`src/rtl/hazard_stall_unit_pkg.sv`:
```
// rtl/hazard_stall_unit_pkg.sv - shared FSM encoding, stall lengths and forwarding select codes
package hazard_stall_unit_pkg;

  typedef enum logic {
    ST_RUN  = 1'b0,
    ST_HOLD = 1'b1
  } hsu_state_e;

  localparam logic [1:0] STALL_LOAD_USE = 2'd1;
  localparam logic [1:0] STALL_BR_ALU   = 2'd1;
  localparam logic [1:0] STALL_BR_LOAD  = 2'd2;

  // Kept here so the forwarding unit and this block agree on operand source codes
  typedef enum logic [1:0] {
    FWD_REG   = 2'b00,
    FWD_EXMEM = 2'b01,
    FWD_WB    = 2'b10
  } fwd_sel_e;

endpackage

```
`src/rtl/hazard_perf_counter.sv`:
```
// rtl/hazard_perf_counter.sv - wrapping event counter, cleared by reset
module hazard_perf_counter #(
  parameter int W = 32
) (
  input  logic         clk,
  input  logic         rst_n,
  input  logic         en,
  output logic [W-1:0] count
);

  logic [W-1:0] count_q, count_d;

  always_comb begin
    count_d = count_q;
    if (en) count_d = count_q + 1'b1;
  end

  always_ff @(posedge clk or negedge rst_n) begin
    if (!rst_n) count_q <= '0;
    else        count_q <= count_d;
  end

  assign count = count_q;

endmodule

```
`src/rtl/hazard_stall_unit.sv`:
```
// rtl/hazard_stall_unit.sv - load-use / branch-operand stall and flush control
// Optional perf counters enabled by HAZARD_PERF_CNT_EN.
module hazard_stall_unit
  import hazard_stall_unit_pkg::*;
#(
  parameter int REG_AW = 5,
  parameter int CNT_W  = 32
) (
  input  logic              clk,
  input  logic              rst_n,
  input  logic [REG_AW-1:0] IF_ID_RegisterRs1,
  input  logic [REG_AW-1:0] IF_ID_RegisterRs2,
  input  logic              id_uses_rs1,
  input  logic              id_uses_rs2,
  input  logic              id_is_branch,
  input  logic              id_branch_taken,
  input  logic              ID_EX_MemRead,
  input  logic              ID_EX_RegWrite,
  input  logic [REG_AW-1:0] ID_EX_RegisterRd,
  input  logic              EX_MEM_MemRead,
  input  logic [REG_AW-1:0] EX_MEM_RegisterRd,
  output logic              pc_write_en,
  output logic              if_id_write_en,
  output logic              id_ex_bubble,
  output logic              if_id_flush,
  output logic [CNT_W-1:0]  stall_cycles,
  output logic [CNT_W-1:0]  flush_count
);

  hsu_state_e state_q, state_d;
  logic [1:0] cnt_q, cnt_d;
  logic [1:0] need_n;
  logic       hit_idex, hit_exmem;
  logic       stall_raw, stall;

  function automatic logic reg_match(input logic [REG_AW-1:0] rd,
                                     input logic [REG_AW-1:0] rs,
                                     input logic              use_rs);
    return use_rs && (rd != '0) && (rd == rs);
  endfunction

  assign hit_idex  = reg_match(ID_EX_RegisterRd, IF_ID_RegisterRs1, id_uses_rs1) |
                     reg_match(ID_EX_RegisterRd, IF_ID_RegisterRs2, id_uses_rs2);
  assign hit_exmem = reg_match(EX_MEM_RegisterRd, IF_ID_RegisterRs1, id_uses_rs1) |
                     reg_match(EX_MEM_RegisterRd, IF_ID_RegisterRs2, id_uses_rs2);

  always_comb begin
    need_n = 2'd0;
    if (id_is_branch) begin
      if (ID_EX_MemRead && hit_idex)
        need_n = STALL_BR_LOAD;
      else if ((ID_EX_RegWrite && hit_idex) || (EX_MEM_MemRead && hit_exmem))
        need_n = STALL_BR_ALU;
    end else if (ID_EX_MemRead && hit_idex) begin
      need_n = STALL_LOAD_USE;
    end
  end

  always_comb begin
    state_d   = state_q;
    cnt_d     = cnt_q;
    stall_raw = 1'b0;
    case (state_q)
      ST_RUN: begin
        if (need_n != 2'd0) begin
          stall_raw = 1'b1;
          if (need_n > 2'd1) begin
            state_d = ST_HOLD;
            cnt_d   = need_n - 2'd1;
          end
        end
      end
      ST_HOLD: begin
        stall_raw = 1'b1;
        if (cnt_q <= 2'd1) begin
          state_d = ST_RUN;
          cnt_d   = 2'd0;
        end else begin
          cnt_d = cnt_q - 2'd1;
        end
      end
      default: begin
        state_d = ST_RUN;
        cnt_d   = 2'd0;
      end
    endcase
  end

  always_ff @(posedge clk or negedge rst_n) begin
    if (!rst_n) begin
      state_q <= ST_RUN;
      cnt_q   <= 2'd0;
    end else begin
      state_q <= state_d;
      cnt_q   <= cnt_d;
    end
  end

  // Reset must release the pipeline even while hazard inputs are still asserted
  assign stall          = rst_n & stall_raw;
  assign pc_write_en    = ~stall;
  assign if_id_write_en = ~stall;
  assign id_ex_bubble   = stall;
  assign if_id_flush    = rst_n & id_branch_taken & ~stall;

`ifdef HAZARD_PERF_CNT_EN
  hazard_perf_counter #(.W(CNT_W)) u_stall_cnt (
    .clk   (clk),
    .rst_n (rst_n),
    .en    (stall),
    .count (stall_cycles)
  );

  hazard_perf_counter #(.W(CNT_W)) u_flush_cnt (
    .clk   (clk),
    .rst_n (rst_n),
    .en    (if_id_flush),
    .count (flush_count)
  );
`else
  assign stall_cycles = '0;
  assign flush_count  = '0;
`endif

endmodule

```
`config.mk`:
```
export PLATFORM = ihp-sg13g2
export DESIGN_NAME = hazard_stall_unit
export DESIGN_NICKNAME = d
export VERILOG_FILES = /design/src/rtl/hazard_stall_unit_pkg.sv /design/src/rtl/hazard_perf_counter.sv /design/src/rtl/hazard_stall_unit.sv
export SDC_FILE = /design/constraint.sdc
export NUM_CORES = 1
export LEC_CHECK = 0
export ABC_AREA = 1
export BUFFER_PORTS_ARGS = -buffer_cell sg13g2_buf_1
export CORE_MARGIN = 22
export CORE_UTILIZATION = 25
export CTS_CLUSTER_DIAMETER = 60
export DETAILED_ROUTE_END_ITERATION = 7
export GPL_TIMING_DRIVEN = 0
export PLACE_DENSITY = 0.59
export SYNTH_ARGS = -nofsm -noshare
export SYNTH_HDL_FRONTEND = slang
export SYNTH_SLANG_ARGS = --single-unit
```
`constraint.sdc`:
```
create_clock -name clk -period 2 [get_ports clk]
set_clock_uncertainty 0.1 [all_clocks]
set_input_delay 0.2 -clock clk [delete_from_list [all_inputs] [get_ports clk]]
set_output_delay 0.2 -clock clk [all_outputs]
set_load 0.02 [all_outputs]
```
`ihp-sg13g2_excerpts/config.mk`:
```
# From ihp-sg13g2/config.mk (excerpt)
# The design's config.mk overrides what is set with ?=.
export DONT_USE_CELLS += \
sg13g2_lgcp_1 \
sg13g2_sighold \
sg13g2_slgcp_1 \
sg13g2_dfrbp_2
export CORE_MARGIN ?= 17.5
export PLACE_DENSITY ?= 0.65
export MIN_ROUTING_LAYER    ?= Metal2
export MAX_ROUTING_LAYER    ?= Metal5
```
`ihp-sg13g2_excerpts/tech.lef`:
```
# From ihp-sg13g2/lef/sg13g2_tech.lef (excerpt)
LAYER Metal2
  TYPE ROUTING ;
  DIRECTION VERTICAL ;
  PITCH 0.48 ;
  WIDTH 0.20 ;
END Metal2
LAYER Metal3
  TYPE ROUTING ;
  DIRECTION HORIZONTAL ;
  PITCH 0.42 ;
  WIDTH 0.20 ;
END Metal3
LAYER Metal4
  TYPE ROUTING ;
  DIRECTION VERTICAL ;
  PITCH 0.48 ;
  WIDTH 0.20 ;
END Metal4
LAYER Metal5
  TYPE ROUTING ;
  DIRECTION HORIZONTAL ;
  PITCH 0.42 ;
  WIDTH 0.20 ;
END Metal5
# From ihp-sg13g2/lef/sg13g2_stdcell.lef (excerpt)
SITE CoreSite
  CLASS CORE ;
  SIZE 0.48 BY 3.78 ;
END CoreSite
```
`ihp-sg13g2_excerpts/setRC.tcl`:
```
# From ihp-sg13g2/setRC.tcl (excerpt)
# Resistance in kohm and capacitance in pF, per um of wire. Final timing uses extracted values instead.
set_layer_rc -layer Metal2 -resistance 2.53519E-03 -capacitance 1.69121E-04
set_layer_rc -layer Metal3 -resistance 1.54329E-03 -capacitance 1.82832E-04
set_layer_rc -layer Metal4 -resistance 6.31424E-04 -capacitance 1.66454E-04
set_layer_rc -layer Metal5 -resistance 6.84051E-04 -capacitance 8.57431E-05
set_wire_rc -signal -resistance 2.07259E-03 -capacitance 1.73072E-04
set_wire_rc -clock -resistance 2.48603E-03 -capacitance 1.44812E-04
```
`ihp-sg13g2_excerpts/cells.lib`:
```
/* An excerpt, not the whole library; the values are those that the flow read. It holds, for a
   selection of cell families, the type with the most total area after synthesis (run 1). It also
   covers part of the worst setup path after synthesis (run 1). Delay tables are given for some arcs
   of that path. Other cells, attributes and tables are omitted. */
/* ihp-sg13g2/lib/sg13g2_stdcell_typ_1p20V_25C.lib */
library (sg13g2_stdcell_typ_1p20V_25C) {
  delay_model : table_lookup;
  capacitive_load_unit (1,pf);
  leakage_power_unit : "1pW";
  time_unit : "1ns";
  voltage_unit : "1V";
  nom_temperature : 25;
  nom_voltage : 1.2;
  operating_conditions (sg13g2_stdcell_typ_1p20V_25C) {
    process : 1;
    temperature : 25;
    voltage : 1.2;
  }
  lu_table_template (TIMING_DELAY_7x7ds1) {
    variable_1 : input_net_transition;
    variable_2 : total_output_net_capacitance;
  }
  cell (sg13g2_buf_1) {
    area : 7.2576;
    cell_leakage_power : 110.317;
    pin (X) {
      direction : "output";
      function : "A";
    }
    pin (A) {
      direction : "input";
      capacitance : 0.00226339;
    }
  }
  cell (sg13g2_dfrbpq_1) {
    area : 48.9888;
    cell_leakage_power : 510.516;
    pin (Q) {
      direction : "output";
      function : "IQ";
    }
    pin (CLK) {
      direction : "input";
      capacitance : 0.00276968;
    }
    pin (D) {
      direction : "input";
      capacitance : 0.00141962;
    }
    pin (RESET_B) {
      direction : "input";
      capacitance : 0.00508666;
    }
    ff (IQ,IQN) {
      clear : "RESET_B'";
      clocked_on : "CLK";
      next_state : "D";
    }
  }
  cell (sg13g2_inv_2) {
    area : 7.2576;
    pin (Y) {
      direction : "output";
      function : "!(A)";
      timing () {
        related_pin : "A";
        timing_sense : negative_unate;
        timing_type : combinational;
        cell_fall (TIMING_DELAY_7x7ds1) {
          index_1 ("0.0186, 0.0966, 0.174, 0.3294, 0.6408, 1.263, 2.5074");
          index_2 ("0.001, 0.0468, 0.078, 0.1296, 0.216, 0.36, 0.6");
          values ( \
            "0.0173028, 0.0716669, 0.106156, 0.163123, 0.258475, 0.417396, 0.68226", \
            "0.0342181, 0.117249, 0.15504, 0.213225, 0.308645, 0.46743, 0.732307", \
            "0.0429622, 0.15119, 0.195612, 0.259395, 0.357625, 0.516723, 0.781222", \
            "0.0539328, 0.201876, 0.259013, 0.336465, 0.4471, 0.613105, 0.878538", \
            "0.0687964, 0.27678, 0.354385, 0.456963, 0.594909, 0.787725, 1.07158", \
            "0.0883517, 0.380479, 0.491683, 0.632519, 0.819937, 1.06572, 1.40555", \
            "0.113438, 0.515765, 0.676644, 0.88139, 1.14059, 1.48104, 1.92428" \
          );
        }
      }
    }
    pin (A) {
      direction : "input";
      capacitance : 0.00567488;
    }
  }
  cell (sg13g2_nand2_1) {
    area : 7.2576;
    cell_leakage_power : 81.2456;
    pin (Y) {
      direction : "output";
      function : "!(A*B)";
    }
    pin (A) {
      direction : "input";
      capacitance : 0.00288593;
    }
    pin (B) {
      direction : "input";
      capacitance : 0.00297812;
    }
  }
  cell (sg13g2_nand2_2) {
    area : 10.8864;
    pin (Y) {
      direction : "output";
      function : "!(A*B)";
      timing () {
        related_pin : "B";
        timing_sense : negative_unate;
        timing_type : combinational;
        cell_rise (TIMING_DELAY_7x7ds1) {
          index_1 ("0.0186, 0.0966, 0.174, 0.3294, 0.6408, 1.263, 2.5074");
          index_2 ("0.001, 0.0468, 0.078, 0.1296, 0.216, 0.36, 0.6");
          values ( \
            "0.0246127, 0.0903247, 0.133784, 0.205462, 0.325464, 0.525477, 0.858124", \
            "0.0487727, 0.133504, 0.17829, 0.250165, 0.370137, 0.570481, 0.902809", \
            "0.0611994, 0.168046, 0.21761, 0.292105, 0.412426, 0.612261, 0.945095", \
            "0.0776601, 0.22231, 0.28416, 0.370306, 0.49817, 0.700453, 1.03333", \
            "0.0970966, 0.301209, 0.384331, 0.496352, 0.649772, 0.871069, 1.21215", \
            "0.117837, 0.402762, 0.52099, 0.672913, 0.87744, 1.15228, 1.53852", \
            "0.135257, 0.528177, 0.697817, 0.918504, 1.20165, 1.57283, 2.06489" \
          );
        }
      }
    }
    pin (A) {
      direction : "input";
      capacitance : 0.00559162;
    }
    pin (B) {
      direction : "input";
      capacitance : 0.00571313;
    }
  }
  cell (sg13g2_nor2_1) {
    area : 7.2576;
    pin (Y) {
      direction : "output";
      function : "!(A+B)";
      timing () {
        related_pin : "B";
        timing_sense : negative_unate;
        timing_type : combinational;
        cell_rise (TIMING_DELAY_7x7ds1) {
          index_1 ("0.0186, 0.0966, 0.174, 0.3294, 0.6408, 1.263, 2.5074");
          index_2 ("0.001, 0.0234, 0.039, 0.0648, 0.108, 0.18, 0.3");
          values ( \
            "0.0354437, 0.167884, 0.257977, 0.406183, 0.654438, 1.06774, 1.75696", \
            "0.0583183, 0.203188, 0.293381, 0.442158, 0.690831, 1.10461, 1.79402", \
            "0.0706742, 0.236449, 0.327929, 0.476635, 0.725244, 1.14, 1.82824", \
            "0.0875366, 0.294866, 0.395804, 0.54924, 0.798443, 1.21217, 1.90141", \
            "0.110238, 0.382659, 0.507416, 0.682432, 0.944948, 1.36212, 2.05097", \
            "0.139966, 0.503209, 0.664244, 0.885028, 1.19355, 1.64636, 2.34522", \
            "0.178398, 0.659607, 0.878351, 1.16965, 1.5666, 2.11326, 2.89652" \
          );
        }
      }
    }
    pin (A) {
      direction : "input";
      capacitance : 0.00304068;
    }
    pin (B) {
      direction : "input";
      capacitance : 0.00291906;
    }
  }
  cell (sg13g2_xor2_1) {
    area : 14.5152;
    cell_leakage_power : 184.817;
    pin (X) {
      direction : "output";
      function : "(A^B)";
    }
    pin (A) {
      direction : "input";
      capacitance : 0.00574527;
    }
    pin (B) {
      direction : "input";
      capacitance : 0.00513561;
    }
  }
}
```
[Yosys cells after proc, flatten, opt, wreduce, memory -nomap -nowiden]
Cells that the tools add are included.
Storage, ports and cells
  register bits: 3
  latch bits: 0
  bits in writable memories: 0
  bits in read-only memories: 0
  input port bits: 29
  output and inout port bits: 68
  word-level logic and storage cells: 49
  memories: 0
Cells by class
  add/sub/neg operators: 2
  $mul: 0
  divide/modulo/power cells: 0
  magnitude comparators: 2
  equal/unequal tests: 6
  shift-type cells: 0
  multiplexer cells: 14
  bitwise logic cells: 7
  reduce and logical (&&, ||, !) cells: 16
Operators with widths (count)
  equality test 5 bit: 4
  logical AND 1 bit: 11
  two-way mux 2 bit: 5
  nonzero test 5 bit: 2
  two-way mux 1 bit: 6
  inequality test 2 bit (second input constant): 2
  one-hot mux 1 bit (2 select lines): 2
  one-hot mux 2 bit (2 select lines): 1
  subtractor 2 x 1 -> 2 bit (second input constant): 2
  bitwise AND 1 bit: 3
  greater-than comparator 2 x 1 -> 1 bit (second input constant): 1
  <= comparator 2 x 1 -> 1 bit (second input constant): 1
  inverter 1 bit: 2
  bitwise OR 1 bit: 2
  AND reduction 2 bit: 1
  nonzero test 2 bit: 1
  logical OR 1 bit: 1

[Logic depth before layout (Yosys ltp)]
Gate-level depths: netlist (run 1).
  word-level depth: 15
  gate-level depth with buffers: 12
  depth with buffers taken out: 11

[Least setup slack after synthesis (run 1)]
No wires, ideal clock.
  kind: input-to-output
  from: input IF_ID_RegisterRs1[1]
  to: output pc_write_en
  data arrival time: 957 ps
  slack: 743 ps
  stages: 12
  path buffers: 1
  cell sequence: inv_2 a21oi_1 nand2_1 nor2_1 nand2_1 nand2_2 nand3_1 nand2_1 nand2_1 nand2_2 nand2_1 buf_1
On the way
  longest elaborated chain between the ends: 13
  elaborated cells on any way between the ends: 19
RTL lines
  start: declaration: RTL line hazard_stall_unit.sv:11  | input logic [REG_AW-1:0] IF_ID_RegisterRs1,
  equality test 5 bit: RTL line hazard_stall_unit.sv:39  | return use_rs && (rd != '0) && (rd == rs);
  logical AND 1 bit: RTL line hazard_stall_unit.sv:39
  bitwise OR 1 bit (on tied branches): RTL line hazard_stall_unit.sv:42, hazard_stall_unit.sv:44
  logical AND 1 bit: RTL line hazard_stall_unit.sv:52  | else if ((ID_EX_RegWrite && hit_idex) || (EX_MEM_MemRead && hit_exmem))
  logical OR 1 bit: RTL line hazard_stall_unit.sv:52
  two-way mux 1 bit: RTL line hazard_stall_unit.sv:52
  two-way mux 2 bit: RTL line hazard_stall_unit.sv:50  | if (ID_EX_MemRead && hit_idex)
  two-way mux 2 bit *: RTL line hazard_stall_unit.sv:49  | if (id_is_branch) begin
  nonzero test 2 bit *: RTL line hazard_stall_unit.sv:65  | if (need_n != 2'd0) begin
  two-way mux 1 bit *: RTL line hazard_stall_unit.sv:65
  one-hot mux 1 bit (2 select lines) *: RTL line hazard_stall_unit.sv:63  | case (state_q)
  bitwise AND 1 bit *: RTL line hazard_stall_unit.sv:100  | assign stall = rst_n & stall_raw;
  inverter 1 bit *
  end: declaration: RTL line hazard_stall_unit.sv:22  | output logic pc_write_en,
Mark *: on every way between the ends. The rest lies on a longest branch, timed or not.

[Worst setup path in the final report (run 1)]
  from: input EX_MEM_RegisterRd[2]
  to: output pc_write_en
On the way
  longest elaborated chain between the ends: 14
  elaborated cells on any way between the ends: 18
RTL lines
  start: declaration: RTL line hazard_stall_unit.sv:21  | input logic [REG_AW-1:0] EX_MEM_RegisterRd,
  nonzero test 5 bit: RTL line hazard_stall_unit.sv:39
  logical AND 1 bit (2 in series): RTL line hazard_stall_unit.sv:39
  bitwise OR 1 bit *: RTL line hazard_stall_unit.sv:44  | assign hit_exmem = reg_match(EX_MEM_RegisterRd, IF_ID_RegisterRs1, id_uses_rs1) |
  logical AND 1 bit *: RTL line hazard_stall_unit.sv:52
  logical OR 1 bit *: RTL line hazard_stall_unit.sv:52
  two-way mux 1 bit *: RTL line hazard_stall_unit.sv:52
  two-way mux 2 bit *: RTL line hazard_stall_unit.sv:50
  two-way mux 2 bit *: RTL line hazard_stall_unit.sv:49
  nonzero test 2 bit *: RTL line hazard_stall_unit.sv:65
  two-way mux 1 bit *: RTL line hazard_stall_unit.sv:65
  one-hot mux 1 bit (2 select lines) *: RTL line hazard_stall_unit.sv:63
  bitwise AND 1 bit *: RTL line hazard_stall_unit.sv:100
  inverter 1 bit *: RTL line hazard_stall_unit.sv:101  | assign pc_write_en = ~stall;
Marks and branches as above.

[Cells and area after synthesis (run 1), for the excerpt's cell types]
Cells by type
  buf_1: count 65, area 471.7 um^2
  nand2_1: count 22, area 159.7 um^2
  dfrbpq_1: count 3, area 147.0 um^2
  xor2_1: count 8, area 116.1 um^2
  nor2_1: count 12, area 87.1 um^2
  nand2_2: count 3, area 32.7 um^2
  inv_2: count 3, area 21.8 um^2
  other types (13): count 40, area 348.4 um^2
  total: count 156, area 1384.4 um^2

[Worst setup path after synthesis (run 1), arc by arc]
No wires, ideal clock.
Launch
  kind: input-to-output
  input arrival: 0.2000 ns
Arcs
  inv_2: timing arc A to Y, transitions rise to fall, slew at the input 0.0000 ns, fanout 3, output load 0.0092 pF, arc delay 0.0217 ns
  a21oi_1: timing arc A1 to Y, transitions fall to rise, slew at the input 0.0169 ns, fanout 1, output load 0.0029 pF, arc delay 0.0577 ns
  nand2_1: timing arc A to Y, transitions rise to fall, slew at the input 0.0503 ns, fanout 1, output load 0.0028 pF, arc delay 0.0478 ns
  nor2_1: timing arc B to Y, transitions fall to rise, slew at the input 0.0349 ns, fanout 1, output load 0.0029 pF, arc delay 0.0518 ns
  nand2_1: timing arc A to Y, transitions rise to fall, slew at the input 0.0461 ns, fanout 1, output load 0.0055 pF, arc delay 0.0583 ns
  nand2_2: timing arc B to Y, transitions fall to rise, slew at the input 0.0479 ns, fanout 3, output load 0.0087 pF, arc delay 0.0460 ns
  nand3_1: timing arc A to Y, transitions rise to fall, slew at the input 0.0384 ns, fanout 1, output load 0.0028 pF, arc delay 0.0618 ns
  nand2_1: timing arc A to Y, transitions fall to rise, slew at the input 0.0519 ns, fanout 1, output load 0.0029 pF, arc delay 0.0380 ns
  nand2_1: timing arc A to Y, transitions rise to fall, slew at the input 0.0291 ns, fanout 2, output load 0.0085 pF, arc delay 0.0657 ns
  nand2_2: timing arc A to Y, transitions fall to rise, slew at the input 0.0614 ns, fanout 2, output load 0.0059 pF, arc delay 0.0391 ns
  nand2_1: timing arc A to Y, transitions rise to fall, slew at the input 0.0306 ns, fanout 2, output load 0.0222 pF, arc delay 0.1255 ns
  buf_1: timing arc A to X, transitions fall to fall, slew at the input 0.1346 ns, fanout 1, output load 0.0200 pF, arc delay 0.1439 ns
End of the path
  data arrival time: 0.9574 ns
  data required time: 1.7000 ns
  slack: 0.7426 ns

==> flow_metrics.env, run 1 <==
export IMPL_status="complete, no violations"
export IMPL_relSlewSlack=0.937
export IMPL_synth_warnings=1
export IMPL_period_share=0.721
export IMPL_cts_max_level=1
export IMPL_critical_path_top_delay_family="simple AND/OR/NAND/NOR gates"
export IMPL_post_route_min_period_ns=1.44
export IMPL_grt_pass1_vias=919
export IMPL_maxCapViolations=0
export IMPL_finalSetupViolCount=0
export IMPL_startpoint="EX_MEM_RegisterRd[2]"
export IMPL_via_per_inst=3.53
export IMPL_criticalPathCategory="input pin to output port"
export IMPL_cts_resized=0
export IMPL_area_growth_pct=53.3
export IMPL_grt_pass1_wl_um=6650
export IMPL_die_h_um=118
export IMPL_wl_um=4590
export IMPL_critPathBufInv=4
export IMPL_ir_drop_v=0.000438
export IMPL_ios=97
export IMPL_synth_simple_area_share=0.320
export IMPL_synth_xor_area_share=0.105
export IMPL_drc_errors=0
export IMPL_detail_route_antenna_nets=0
export IMPL_io_buffers=32
export IMPL_grt_total_usage=0.0455
export IMPL_cts_tree="done"
export IMPL_crit_path_max_incr_delay_ns=0.11
export IMPL_cts_setup_buffers=0
export IMPL_cp_start_kind="input pin"
export IMPL_drv_fanout=0
export IMPL_r2r_start="state_q$_DFF_PN0_"
export IMPL_crit_chain="buf_1 -> inv_1 -> nand2_1 -> o21ai_1 -> nor2b_1 -> nand3_1 -> nand2_1 -> nand2_1 -> nand2_1 -> nand2_1 -> nand2_2 -> nand2_1 -> buf_1 -> buf_1"
export IMPL_drive_gt1_frac=0.0431
export IMPL_placed_area_sq_um=2070
export IMPL_core_area_sq_um=5310
export IMPL_crit_fanout=4
export IMPL_holdWs_ns=0.176
export IMPL_rsz0062_at_grt="no"
export IMPL_synthCells=156
export IMPL_cpMostUsedCell="nand2_1"
export IMPL_min_delay_start="id_is_branch"
export IMPL_gr_total_overflow=0
export IMPL_required_ns=1.70
export IMPL_cp_end_kind="output port"
export IMPL_cts_hold_buf=0
export IMPL_clock_path_buffers=2
export IMPL_dieWidth_um=118
export IMPL_wire_per_inst_um=18.0
export IMPL_diodes=0
export IMPL_fin_total_pwr_uw=400
export IMPL_synth_comb_area_leader="buffers and inverters"
export IMPL_cp_arrival_ns=1.14
export IMPL_cellLeakagePower_nw=201
export IMPL_yosysSeqAreaShare=0.106
export IMPL_cts_made_buffers=3
export IMPL_gp_congestion=0.565
export IMPL_holdPathStages=3
export IMPL_hold_violations=0
export IMPL_nets=285
export IMPL_dieArea_sq_um=14000
export IMPL_vias=900
export IMPL_clock_latency_ns=0.15
export IMPL_design_area_sq_um=2120
export IMPL_tightest_slew_ns=0.158
export IMPL_drtPass1Iterations=4
export IMPL_num_rows=19
export IMPL_fmax_ghz=0.694
export IMPL_synth_mux_area_frac=0
export IMPL_synth_cell_types=20
export IMPL_reg2reg_depth=4
export IMPL_synth_compound_gate_area_share=0.0721
export IMPL_cp_num_cells=14
export IMPL_avgSynthCellArea_sq_um=8.87
export IMPL_syn_area_sq_um=1380
export IMPL_path_clk_slew_ns=0.03
export IMPL_hpwl_um=4330
export IMPL_start_util=0.261
export IMPL_cts_num_sinks=3
export IMPL_nFillCells=377
export IMPL_final_max_slew_viol_count=0
export IMPL_num_tap_cells=0
export IMPL_synth_ff_latch_count=3
export IMPL_clockRootBuffer="buf_4"
export IMPL_drt_iter0_markers=14
export IMPL_worst_path_max_delay_cell="buf_1"
export IMPL_antenna_found_initial=0
export IMPL_min_path_type="input pin to register"
export IMPL_powerDensity_nw_per_um2=188
export IMPL_fin_tns_setup_ns=0
export IMPL_grt_max_degree=7
export IMPL_reg2reg_slack_ns=1.36
## registers in the layout, summed over array words and instances, names as in the netlist
name / flops
state_q: 1
cnt_q: 2
## final cells by class
cell class,count,area (sq um),share of cell area
Tie cell,64,464,0.219
Timing Repair Buffer,32,232,0.109
Clock buffer,3,43.5,0.0205
Buffer,65,472,0.222
Multi-Input combinational cell,75,688,0.324
Inverter,12,70.8,0.0333
Clock inverter,1,5.44,0.00256
Sequential cell,3,147,0.0692
## kinds of logic (layout without fill, tap and decap cells)
group	after synthesis	after routing
flip-flops	3	3
AO/OA/AOI/OAI	11	11
XOR/XNOR	10	10
AND/OR/NAND/NOR	54	54
buffers and inverters	77	113
other	1	64
## worst paths after layout
check | end
setup reg to reg | cnt_q[0]$_DFFE_PN0P_
hold / removal | state_q$_DFF_PN0_
hold reg to reg | cnt_q[1]$_DFFE_PN0P_
max in group asynchronous | cnt_q[1]$_DFFE_PN0P_
min in group asynchronous | cnt_q[0]$_DFFE_PN0P_
setup / recovery | pc_write_en
## power breakdown
group	total, mW	internal [mW]	switching, mW
Clock	0.0768	0.0559	0.0207
Combinational	0.209	0.0733	0.136
Sequential	0.114	0.108	0.00594
## metal layers
metal,vias to the layer above,track usage,wire length [um]
Metal5,-,0,0
Metal4,0,0,29
Metal3,6,0.0687,1870
Metal2,342,0.120,2690
Metal1,552,-,-
## worst min-delay path: cells and delay by family
kind | cells | cell delay [ns]
simple gates | 1 | 0.07
buf+inv | 1 | 0.06
compound gates | 1 | 0.07
## through the flow
stage,util,worst slack [ns],instances
finish,0.400,0.559,255
global route,0.400,0.408,255
CTS,0.400,0.523,255
detailed placement,0.391,0.528,251
global placement,0.391,0.544,251
floorplan,-,0.743,219
## Yosys cell counts (all sizes together)
library cell  instances  area, sq um
nand2                25          192
nor3                  3         27.2
tielo                 1         7.26
and2                  1         9.07
xnor2                 2         29.0
a21oi                 4         36.3
nor4                  2         21.8
nand3                 4         36.3
dfrbpq                3          147
buf                  65          472
o21ai                 7         63.5
xor2                  8          116
nor2                 14          109
inv                  12         70.8
nor2b                 2         18.1
nand4                 1         10.9
nand2b                2         18.1
## cell usage in the layout, fill, tap and decap left out, drive strengths merged
cell type and count:
and2 1, nor2 14, xnor2 2, tielo 64, nand4 1, buf 100, nor3 3, a21oi 4
nor2b 2, nor4 2, inv 13, nand2 25, dfrbpq 3, o21ai 7, nand3 4, xor2 8
nand2b 2
(Power assumes the default switching activity.)
==> run 2: changes to the inputs <==
--- a/config.mk
+++ b/config.mk
@@ -12,7 +12,7 @@
 export CTS_CLUSTER_DIAMETER = 60
 export DETAILED_ROUTE_END_ITERATION = 7
 export GPL_TIMING_DRIVEN = 0
-export PLACE_DENSITY = 0.59
+export PLACE_DENSITY = 0.61
 export SYNTH_ARGS = -nofsm -noshare
 export SYNTH_HDL_FRONTEND = slang
 export SYNTH_SLANG_ARGS = --single-unit
==> constraint.sdc (replaced) <==
create_clock -name clk -period 1.23 [get_ports clk]
set_clock_uncertainty 0.1 [all_clocks]
set_input_delay 0.123 -clock clk [delete_from_list [all_inputs] [get_ports clk]]
set_output_delay 0.123 -clock clk [all_outputs]
set_load 0.02 [all_outputs]
==> run 2 against run 1 <==
Net effect:
- sequential power up 64%
- global-route usage about the same
- combinational power up 87%
- largest power group unchanged
- critical endpoint unchanged
- worst hold slack worse by 0.072 ns
- clock-buffer cell count unchanged
- sequential share of layout area down 0.62 points
- routed wire length up 5.4%
- first-iteration DRC count up 64%
- non-clock buffer count up 1
==> flow_metrics.env, run 2 (synthesized netlist as in run 1, its figures left out) <==
export IMPL_status="complete, no violations"
export IMPL_placed_area_sq_um=2070
export IMPL_area_growth_pct=68.4
export IMPL_rsz0062_at_grt="yes"
export IMPL_internal_power_uw=423
export IMPL_core_area_sq_um=5310
export IMPL_period_share=0.981
export IMPL_critPathBufInv=3
export IMPL_dp_cells=251
export IMPL_min_path_type="input pin to register"
export IMPL_detail_route_antenna_nets=0
export IMPL_final_cells=256
export IMPL_powerDensity_nw_per_um2=302
export IMPL_cp_start_kind="input pin"
export IMPL_gp_congestion=0.583
export IMPL_crit_fanout=4
export IMPL_start_util=0.261
export IMPL_cellLeakagePower_nw=192
export IMPL_cts_tree="done"
export IMPL_antenna_found_initial=0
export IMPL_vias=888
export IMPL_maxCapViolations=0
export IMPL_cp_arrival_ns=0.98
export IMPL_required_ns=1.01
export IMPL_grt_max_degree=7
export IMPL_ios=97
export IMPL_final_max_slew_viol_count=0
export IMPL_path_clk_slew_ns=0.03
export IMPL_crit_chain="buf_2 -> xor2_1 -> nor2_1 -> nand3_1 -> nand2_2 -> nand3_1 -> nand2_2 -> nand2_2 -> nand2_2 -> nand2_2 -> buf_2 -> buf_8"
export IMPL_p_clk_frac=0.181
export IMPL_worst_path_max_delay_cell="xor2_1"
export IMPL_relSlewSlack=0.938
export IMPL_dieArea_sq_um=14000
export IMPL_critical_path_top_delay_family="simple AND/OR/NAND/NOR gates"
export IMPL_drt_iter0_markers=23
export IMPL_wl_um=4840
export IMPL_grt_pass1_vias=888
export IMPL_hold_violations=0
export IMPL_drv_fanout=0
export IMPL_grt_pass1_wl_um=6730
export IMPL_largest_reg_flops=2
export IMPL_clock_path_buffers=2
export IMPL_cpMostUsedCell="nand2_2"
export IMPL_clock_latency_ns=0.15
export IMPL_p_sw_frac=0.399
export IMPL_combPwrFrac=0.553
export IMPL_final_common_cell="buf_1"
export IMPL_design_area_sq_um=2330
export IMPL_fmax_ghz=0.828
export IMPL_io_buffers=32
export IMPL_cts_made_buffers=3
export IMPL_post_route_min_period_ns=1.21
export IMPL_tightest_slew_ns=0.156
export IMPL_finalSetupViolCount=0
export IMPL_regMostFlops="cnt_q"
export IMPL_num_tap_cells=0
export IMPL_ir_drop_v=0.00131
export IMPL_cts_num_sinks=3
export IMPL_via_per_inst=3.47
export IMPL_reg_top3="cnt_q: 2 flops, state_q: 1 flops"
export IMPL_crit_path_max_incr_delay_ns=0.11
export IMPL_diodes=0
export IMPL_final_cell_mix="82 x buf_1, 64 x tielo, 17 x nand2_1, 10 x nor2_1, 9 x buf_2"
export IMPL_switchingPower_uw=281
export IMPL_cp_end_kind="output port"
export IMPL_nets=286
export IMPL_grt_total_usage=0.0459
export IMPL_wire_per_inst_um=18.9
export IMPL_drive_gt1_frac=0.164
export IMPL_gr_total_overflow=0
export IMPL_die_h_um=118
export IMPL_seqPwrFrac=0.265
export IMPL_num_rows=19
export IMPL_final_util=0.439
export IMPL_cts_max_level=1
export IMPL_drc_errors=0
export IMPL_drtPass1Iterations=4
export IMPL_clockRootBuffer="buf_4"
export IMPL_hpwl_um=4320
export IMPL_criticalPathCategory="input pin to output port"
export IMPL_dieWidth_um=118
==> run 2: metrics by stage <==
step	hold WS [ns]	power (mW)	setup slack, ns	setup TNS (ns)
final	0.104	0.704	0.0229	0
after global routing	0.128	0.759	-0.0618	-0.0816
after CTS	0.104	0.664	0.00550	0
after detailed placement	0.187	0.512	-0.0936	-0.132
after global placement	0.177	0.509	-0.0806	-0.105
after floorplan	0.120	0.441	0.127	0
==> run 2: worst paths after layout <==
path	start	endpoint	cells after the start	slack, ns
worst max-delay path	ID_EX_RegisterRd[1]	pc_write_en	12	0.02
worst min-delay path	ID_EX_MemRead	state_q$_DFF_PN0_	3	0.10
worst max register to register	state_q$_DFF_PN0_	cnt_q[0]$_DFFE_PN0P_	4	0.57
worst min register to register	cnt_q[1]$_DFFE_PN0P_	cnt_q[1]$_DFFE_PN0P_	2	0.19
max in group asynchronous	rst_n	cnt_q[0]$_DFFE_PN0P_	1	0.86
min in group asynchronous	rst_n	state_q$_DFF_PN0_	1	0.15
==> run 2: cell type report <==
class,count,area (sq um)
fill,378,2980
multi-input combinational,75,740
buffer,65,474
tie,64,464
timing repair buffer,33,372
sequential,3,147
inverter,12,85.3
clock buffer,3,43.5
clock inverter,1,5.44
==> run 2: tightest hold or removal path: stages <==
cell,delay [ns]
buf_1,0.06
nand4_1,0.07
a21oi_1,0.07
==> run 2: per-layer routing <==
| metal | GRT usage | wire length (um) |
|---|---|---|
| Metal3 | 0.0705 | 1930 |
| Metal4 | 0 | 0 |
| Metal2 | 0.119 | 2910 |
| Metal5 | 0 | 0 |
==> run 2: power groups by stage <==
stage / Clock (mW) / Combinational, mW / Sequential, mW
global route: 0.139 / 0.430 / 0.190
finish: 0.128 / 0.390 / 0.187
CTS: 0.131 / 0.346 / 0.187
floorplan: 0 / 0.256 / 0.184
global placement: 0 / 0.323 / 0.186
detailed placement: 0 / 0.323 / 0.189
==> run 2: repair_timing <==
action,4_1_cts,5_1_grt
resized for setup,8,33
setup buffers,0,1
hold buffers,0,0
pin swaps,1,8
setup endpoints to repair,3,4
==> run 3: changes to the inputs <==
--- a/config.mk
+++ b/config.mk
@@ -5,14 +5,14 @@
 export SDC_FILE = /design/constraint.sdc
 export NUM_CORES = 1
 export LEC_CHECK = 0
-export ABC_AREA = 1
 export BUFFER_PORTS_ARGS = -buffer_cell sg13g2_buf_1
 export CORE_MARGIN = 22
 export CORE_UTILIZATION = 25
 export CTS_CLUSTER_DIAMETER = 60
 export DETAILED_ROUTE_END_ITERATION = 7
 export GPL_TIMING_DRIVEN = 0
-export PLACE_DENSITY = 0.61
+export PLACE_DENSITY = 0.63
 export SYNTH_ARGS = -nofsm -noshare
 export SYNTH_HDL_FRONTEND = slang
 export SYNTH_SLANG_ARGS = --single-unit
+export TNS_END_PERCENT = 5
==> run 3 against run 2 <==
Net effect:
- the flow now finishes with violations (setup timing)
- register-to-register slack got worse by 0.03 ns
- clock power hardly changed
- combinational power shrank 30%
- worst setup slack worse by 0.061 ns
- via count shrank 9.0%
==> flow_metrics.env, run 3 <==
export IMPL_cts_max_level=1
export IMPL_cts_tree="done"
export IMPL_final_util=0.458
export IMPL_design_area_sq_um=2230
export IMPL_cp_arrival_ns=1.21
export IMPL_wl_um=4640
export IMPL_regMostFlops="cnt_q"
export IMPL_yosysSeqAreaShare=0.114
export IMPL_drive_gt1_frac=0.106
export IMPL_fmax_ghz=0.789
export IMPL_gp_congestion=0.595
export IMPL_synthCells=127
export IMPL_via_per_inst=3.44
export IMPL_cts_made_buffers=3
export IMPL_synthFlopType="dfrbpq_1"
export IMPL_area_growth_pct=72.4
export IMPL_powerDensity_nw_per_um2=267
export IMPL_final_common_cell="buf_1"
export IMPL_final_cells=235
export IMPL_hpwl_um=4040
export IMPL_dieArea_sq_um=13400
export IMPL_wire_per_inst_um=19.8
export IMPL_finalSetupViolCount=5
export IMPL_path_clk_slew_ns=0.03
export IMPL_cts_num_sinks=3
export IMPL_drc_errors=0
export IMPL_period_share=1.03
export IMPL_synth_ff_latch_count=3
export IMPL_synth_cell_types=20
export IMPL_reg2reg_depth=3
export IMPL_die_h_um=116
export IMPL_drv_fanout=0
export IMPL_drtPass1Iterations=4
export IMPL_hold_violations=0
export IMPL_r2r_end="cnt_q[0]$_DFFE_PN0P_"
export IMPL_crit_fanout=3
export IMPL_syn_area_sq_um=1290
export IMPL_routedLengthmetal2_um=2570
export IMPL_diodes=0
export IMPL_num_rows=18
export IMPL_seqPwrFrac=0.328
export IMPL_min_path_type="input pin to register"
export IMPL_gr_total_overflow=0
export IMPL_holdPathStages=4
export IMPL_maxCapViolations=0
export IMPL_clockRootBuffer="buf_4"
export IMPL_criticalPathCategory="input pin to register"
export IMPL_ios=97
export IMPL_avgSynthCellArea_sq_um=10.2
export IMPL_cellLeakagePower_nw=172
export IMPL_placed_area_sq_um=1980
export IMPL_io_buffers=32
export IMPL_reg2reg_slack_ns=0.54
export IMPL_vias=808
export IMPL_synthTopCellsByCount="65 x buf_1, 18 x xor2_1, 5 x nand2_1"
export IMPL_p_sw_frac=0.368
export IMPL_tightest_slew_ns=0.172
export IMPL_dp_cells=222
export IMPL_antenna_found_initial=0
export IMPL_core_area_sq_um=4870
export IMPL_cp_start_kind="input pin"
export IMPL_detail_route_antenna_nets=0
export IMPL_synth_warnings=1
export IMPL_grt_total_usage=0.0459
export IMPL_r2r_start="state_q$_DFF_PN0_"
export IMPL_dpl_worst_slack_ns=-0.114
export IMPL_clock_latency_ns=0.15
export IMPL_setup_slack_ns=-0.0381
export IMPL_relSlewSlack=0.932
export IMPL_final_cell_mix="91 x buf_1, 64 x tielo, 18 x xor2_1, 11 x buf_2"
export IMPL_min_delay_start="ID_EX_MemRead"
export IMPL_route_metal4_wl_um=71
export IMPL_ir_drop_v=0.00108
export IMPL_status="finished, violations left"
export IMPL_grt_max_degree=9
export IMPL_drt_iter0_markers=48
export IMPL_required_ns=1.17
export IMPL_nets=265
export IMPL_start_util=0.266
export IMPL_metal3_length_um=2000
export IMPL_grt_pass1_wl_um=6510
export IMPL_switchingPower_uw=219
export IMPL_dieWidth_um=116
export IMPL_reg_top3="cnt_q: 2 flops, state_q: 1 flops"
export IMPL_synth_most_common_cell="buf_1"
export IMPL_synth_top_area_frac=0.365
export IMPL_num_tap_cells=0
export IMPL_combPwrFrac=0.457
export IMPL_final_max_slew_viol_count=0
export IMPL_internal_power_uw=376
export IMPL_clock_path_buffers=2
export IMPL_synth_top_area_cell="buf_1"
export IMPL_whs_endpoint="state_q$_DFF_PN0_"
export IMPL_grt_pass1_vias=826
export IMPL_rsz0062_at_grt="yes"
export IMPL_post_route_min_period_ns=1.27
export IMPL_violations="setup timing"
export IMPL_p_clk_frac=0.216
export IMPL_largest_reg_flops=2
export IMPL_synth_area_top_cells="buf_1 36%, xor2_1 20%, dfrbpq_1 11%, nor4_2 5.0%, nand2_1 2.8%"
export IMPL_cp_end_kind="register"
## run 3: cell type report
type / instances / area, sq um
tie: 64 / 464
clock buffer: 3 / 43.5
clock inverter: 1 / 5.44
timing repair buffer: 41 / 403
multi-input combinational: 54 / 671
fill: 318 / 2640
buffer: 65 / 474
sequential: 3 / 147
inverter: 4 / 21.8
## run 3: layer usage
layer   vias to the layer above  GRT usage  part of all wire
Metal5                        -          0                 0
Metal4                        0          0             0.015
Metal3                       11     0.0726              0.43
Metal2                      292      0.116              0.55
Metal1                      505          -                 -
## run 3: worst max path at each step
| stage | start | end | slack (ns) | cells past startpoint |
|---|---|---|---|---|
| 5_1_grt | IF_ID_RegisterRs2[3] | state_q$_DFF_PN0_ | -0.15 | 12 |
| 4_1_cts | ID_EX_RegisterRd[2] | pc_write_en | -0.0006 | 8 |
| 3_5_place_dp | ID_EX_RegisterRd[1] | pc_write_en | -0.11 | 8 |
| 2_1_floorplan | ID_EX_RegisterRd[1] | pc_write_en | 0.02 | 6 |
| 6_report | IF_ID_RegisterRs1[3] | state_q$_DFF_PN0_ | -0.04 | 12 |
| 3_3_place_gp | ID_EX_RegisterRd[1] | pc_write_en | -0.11 | 8 |
## run 3: logic make-up (layout without fill, tap and decap cells)
family	count (synthesis)	count (layout)	share of synthesized area
AO/OA/AOI/OAI	13	13	0.108
buffers and inverters	69	114	0.382
other	1	64	0.00561
AND/OR/NAND/NOR	23	23	0.189
flip-flops	3	3	0.114
XOR/XNOR	18	18	0.202
## run 3: critical path, cell delays in order
cell and delay (ns):
buf_1 0.09, xor2_1 0.12, nor4_2 0.12, a22oi_1 0.14
buf_1 0.10, buf_1 0.06, buf_1 0.06, buf_1 0.06
buf_1 0.06, buf_1 0.07, nor3_2 0.10, a21o_1 0.10
## run 3: repair_timing
action	4_1_cts	5_1_grt
endpoints found under the setup margin	4	7
endpoints found under the hold margin	0	0
pin swaps	14	7
hold buffers	0	0
setup buffers	7	2
gates resized for setup	17	6
## run 3: power by group through the flow
stage	Combinational [mW]	Clock [mW]	Sequential (mW)
finish	0.272	0.128	0.195
global route	0.300	0.140	0.198
CTS	0.251	0.132	0.195
detailed placement	0.230	0	0.195
global placement	0.227	0	0.195
floorplan	0.182	0	0.190
## run 3: stage by stage
| stage | hold slack, ns | setup TNS [ns] | total power [mW] |
|---|---|---|---|
| 2_1_floorplan | 0.120 | 0 | 0.372 |
| 3_3_place_gp | 0.186 | -0.214 | 0.422 |
| 3_5_place_dp | 0.185 | -0.218 | 0.425 |
| 4_1_cts | 0.131 | -0.000624 | 0.579 |
| 5_1_grt | 0.164 | -0.690 | 0.638 |
| 6_report | 0.141 | -0.0996 | 0.595 |
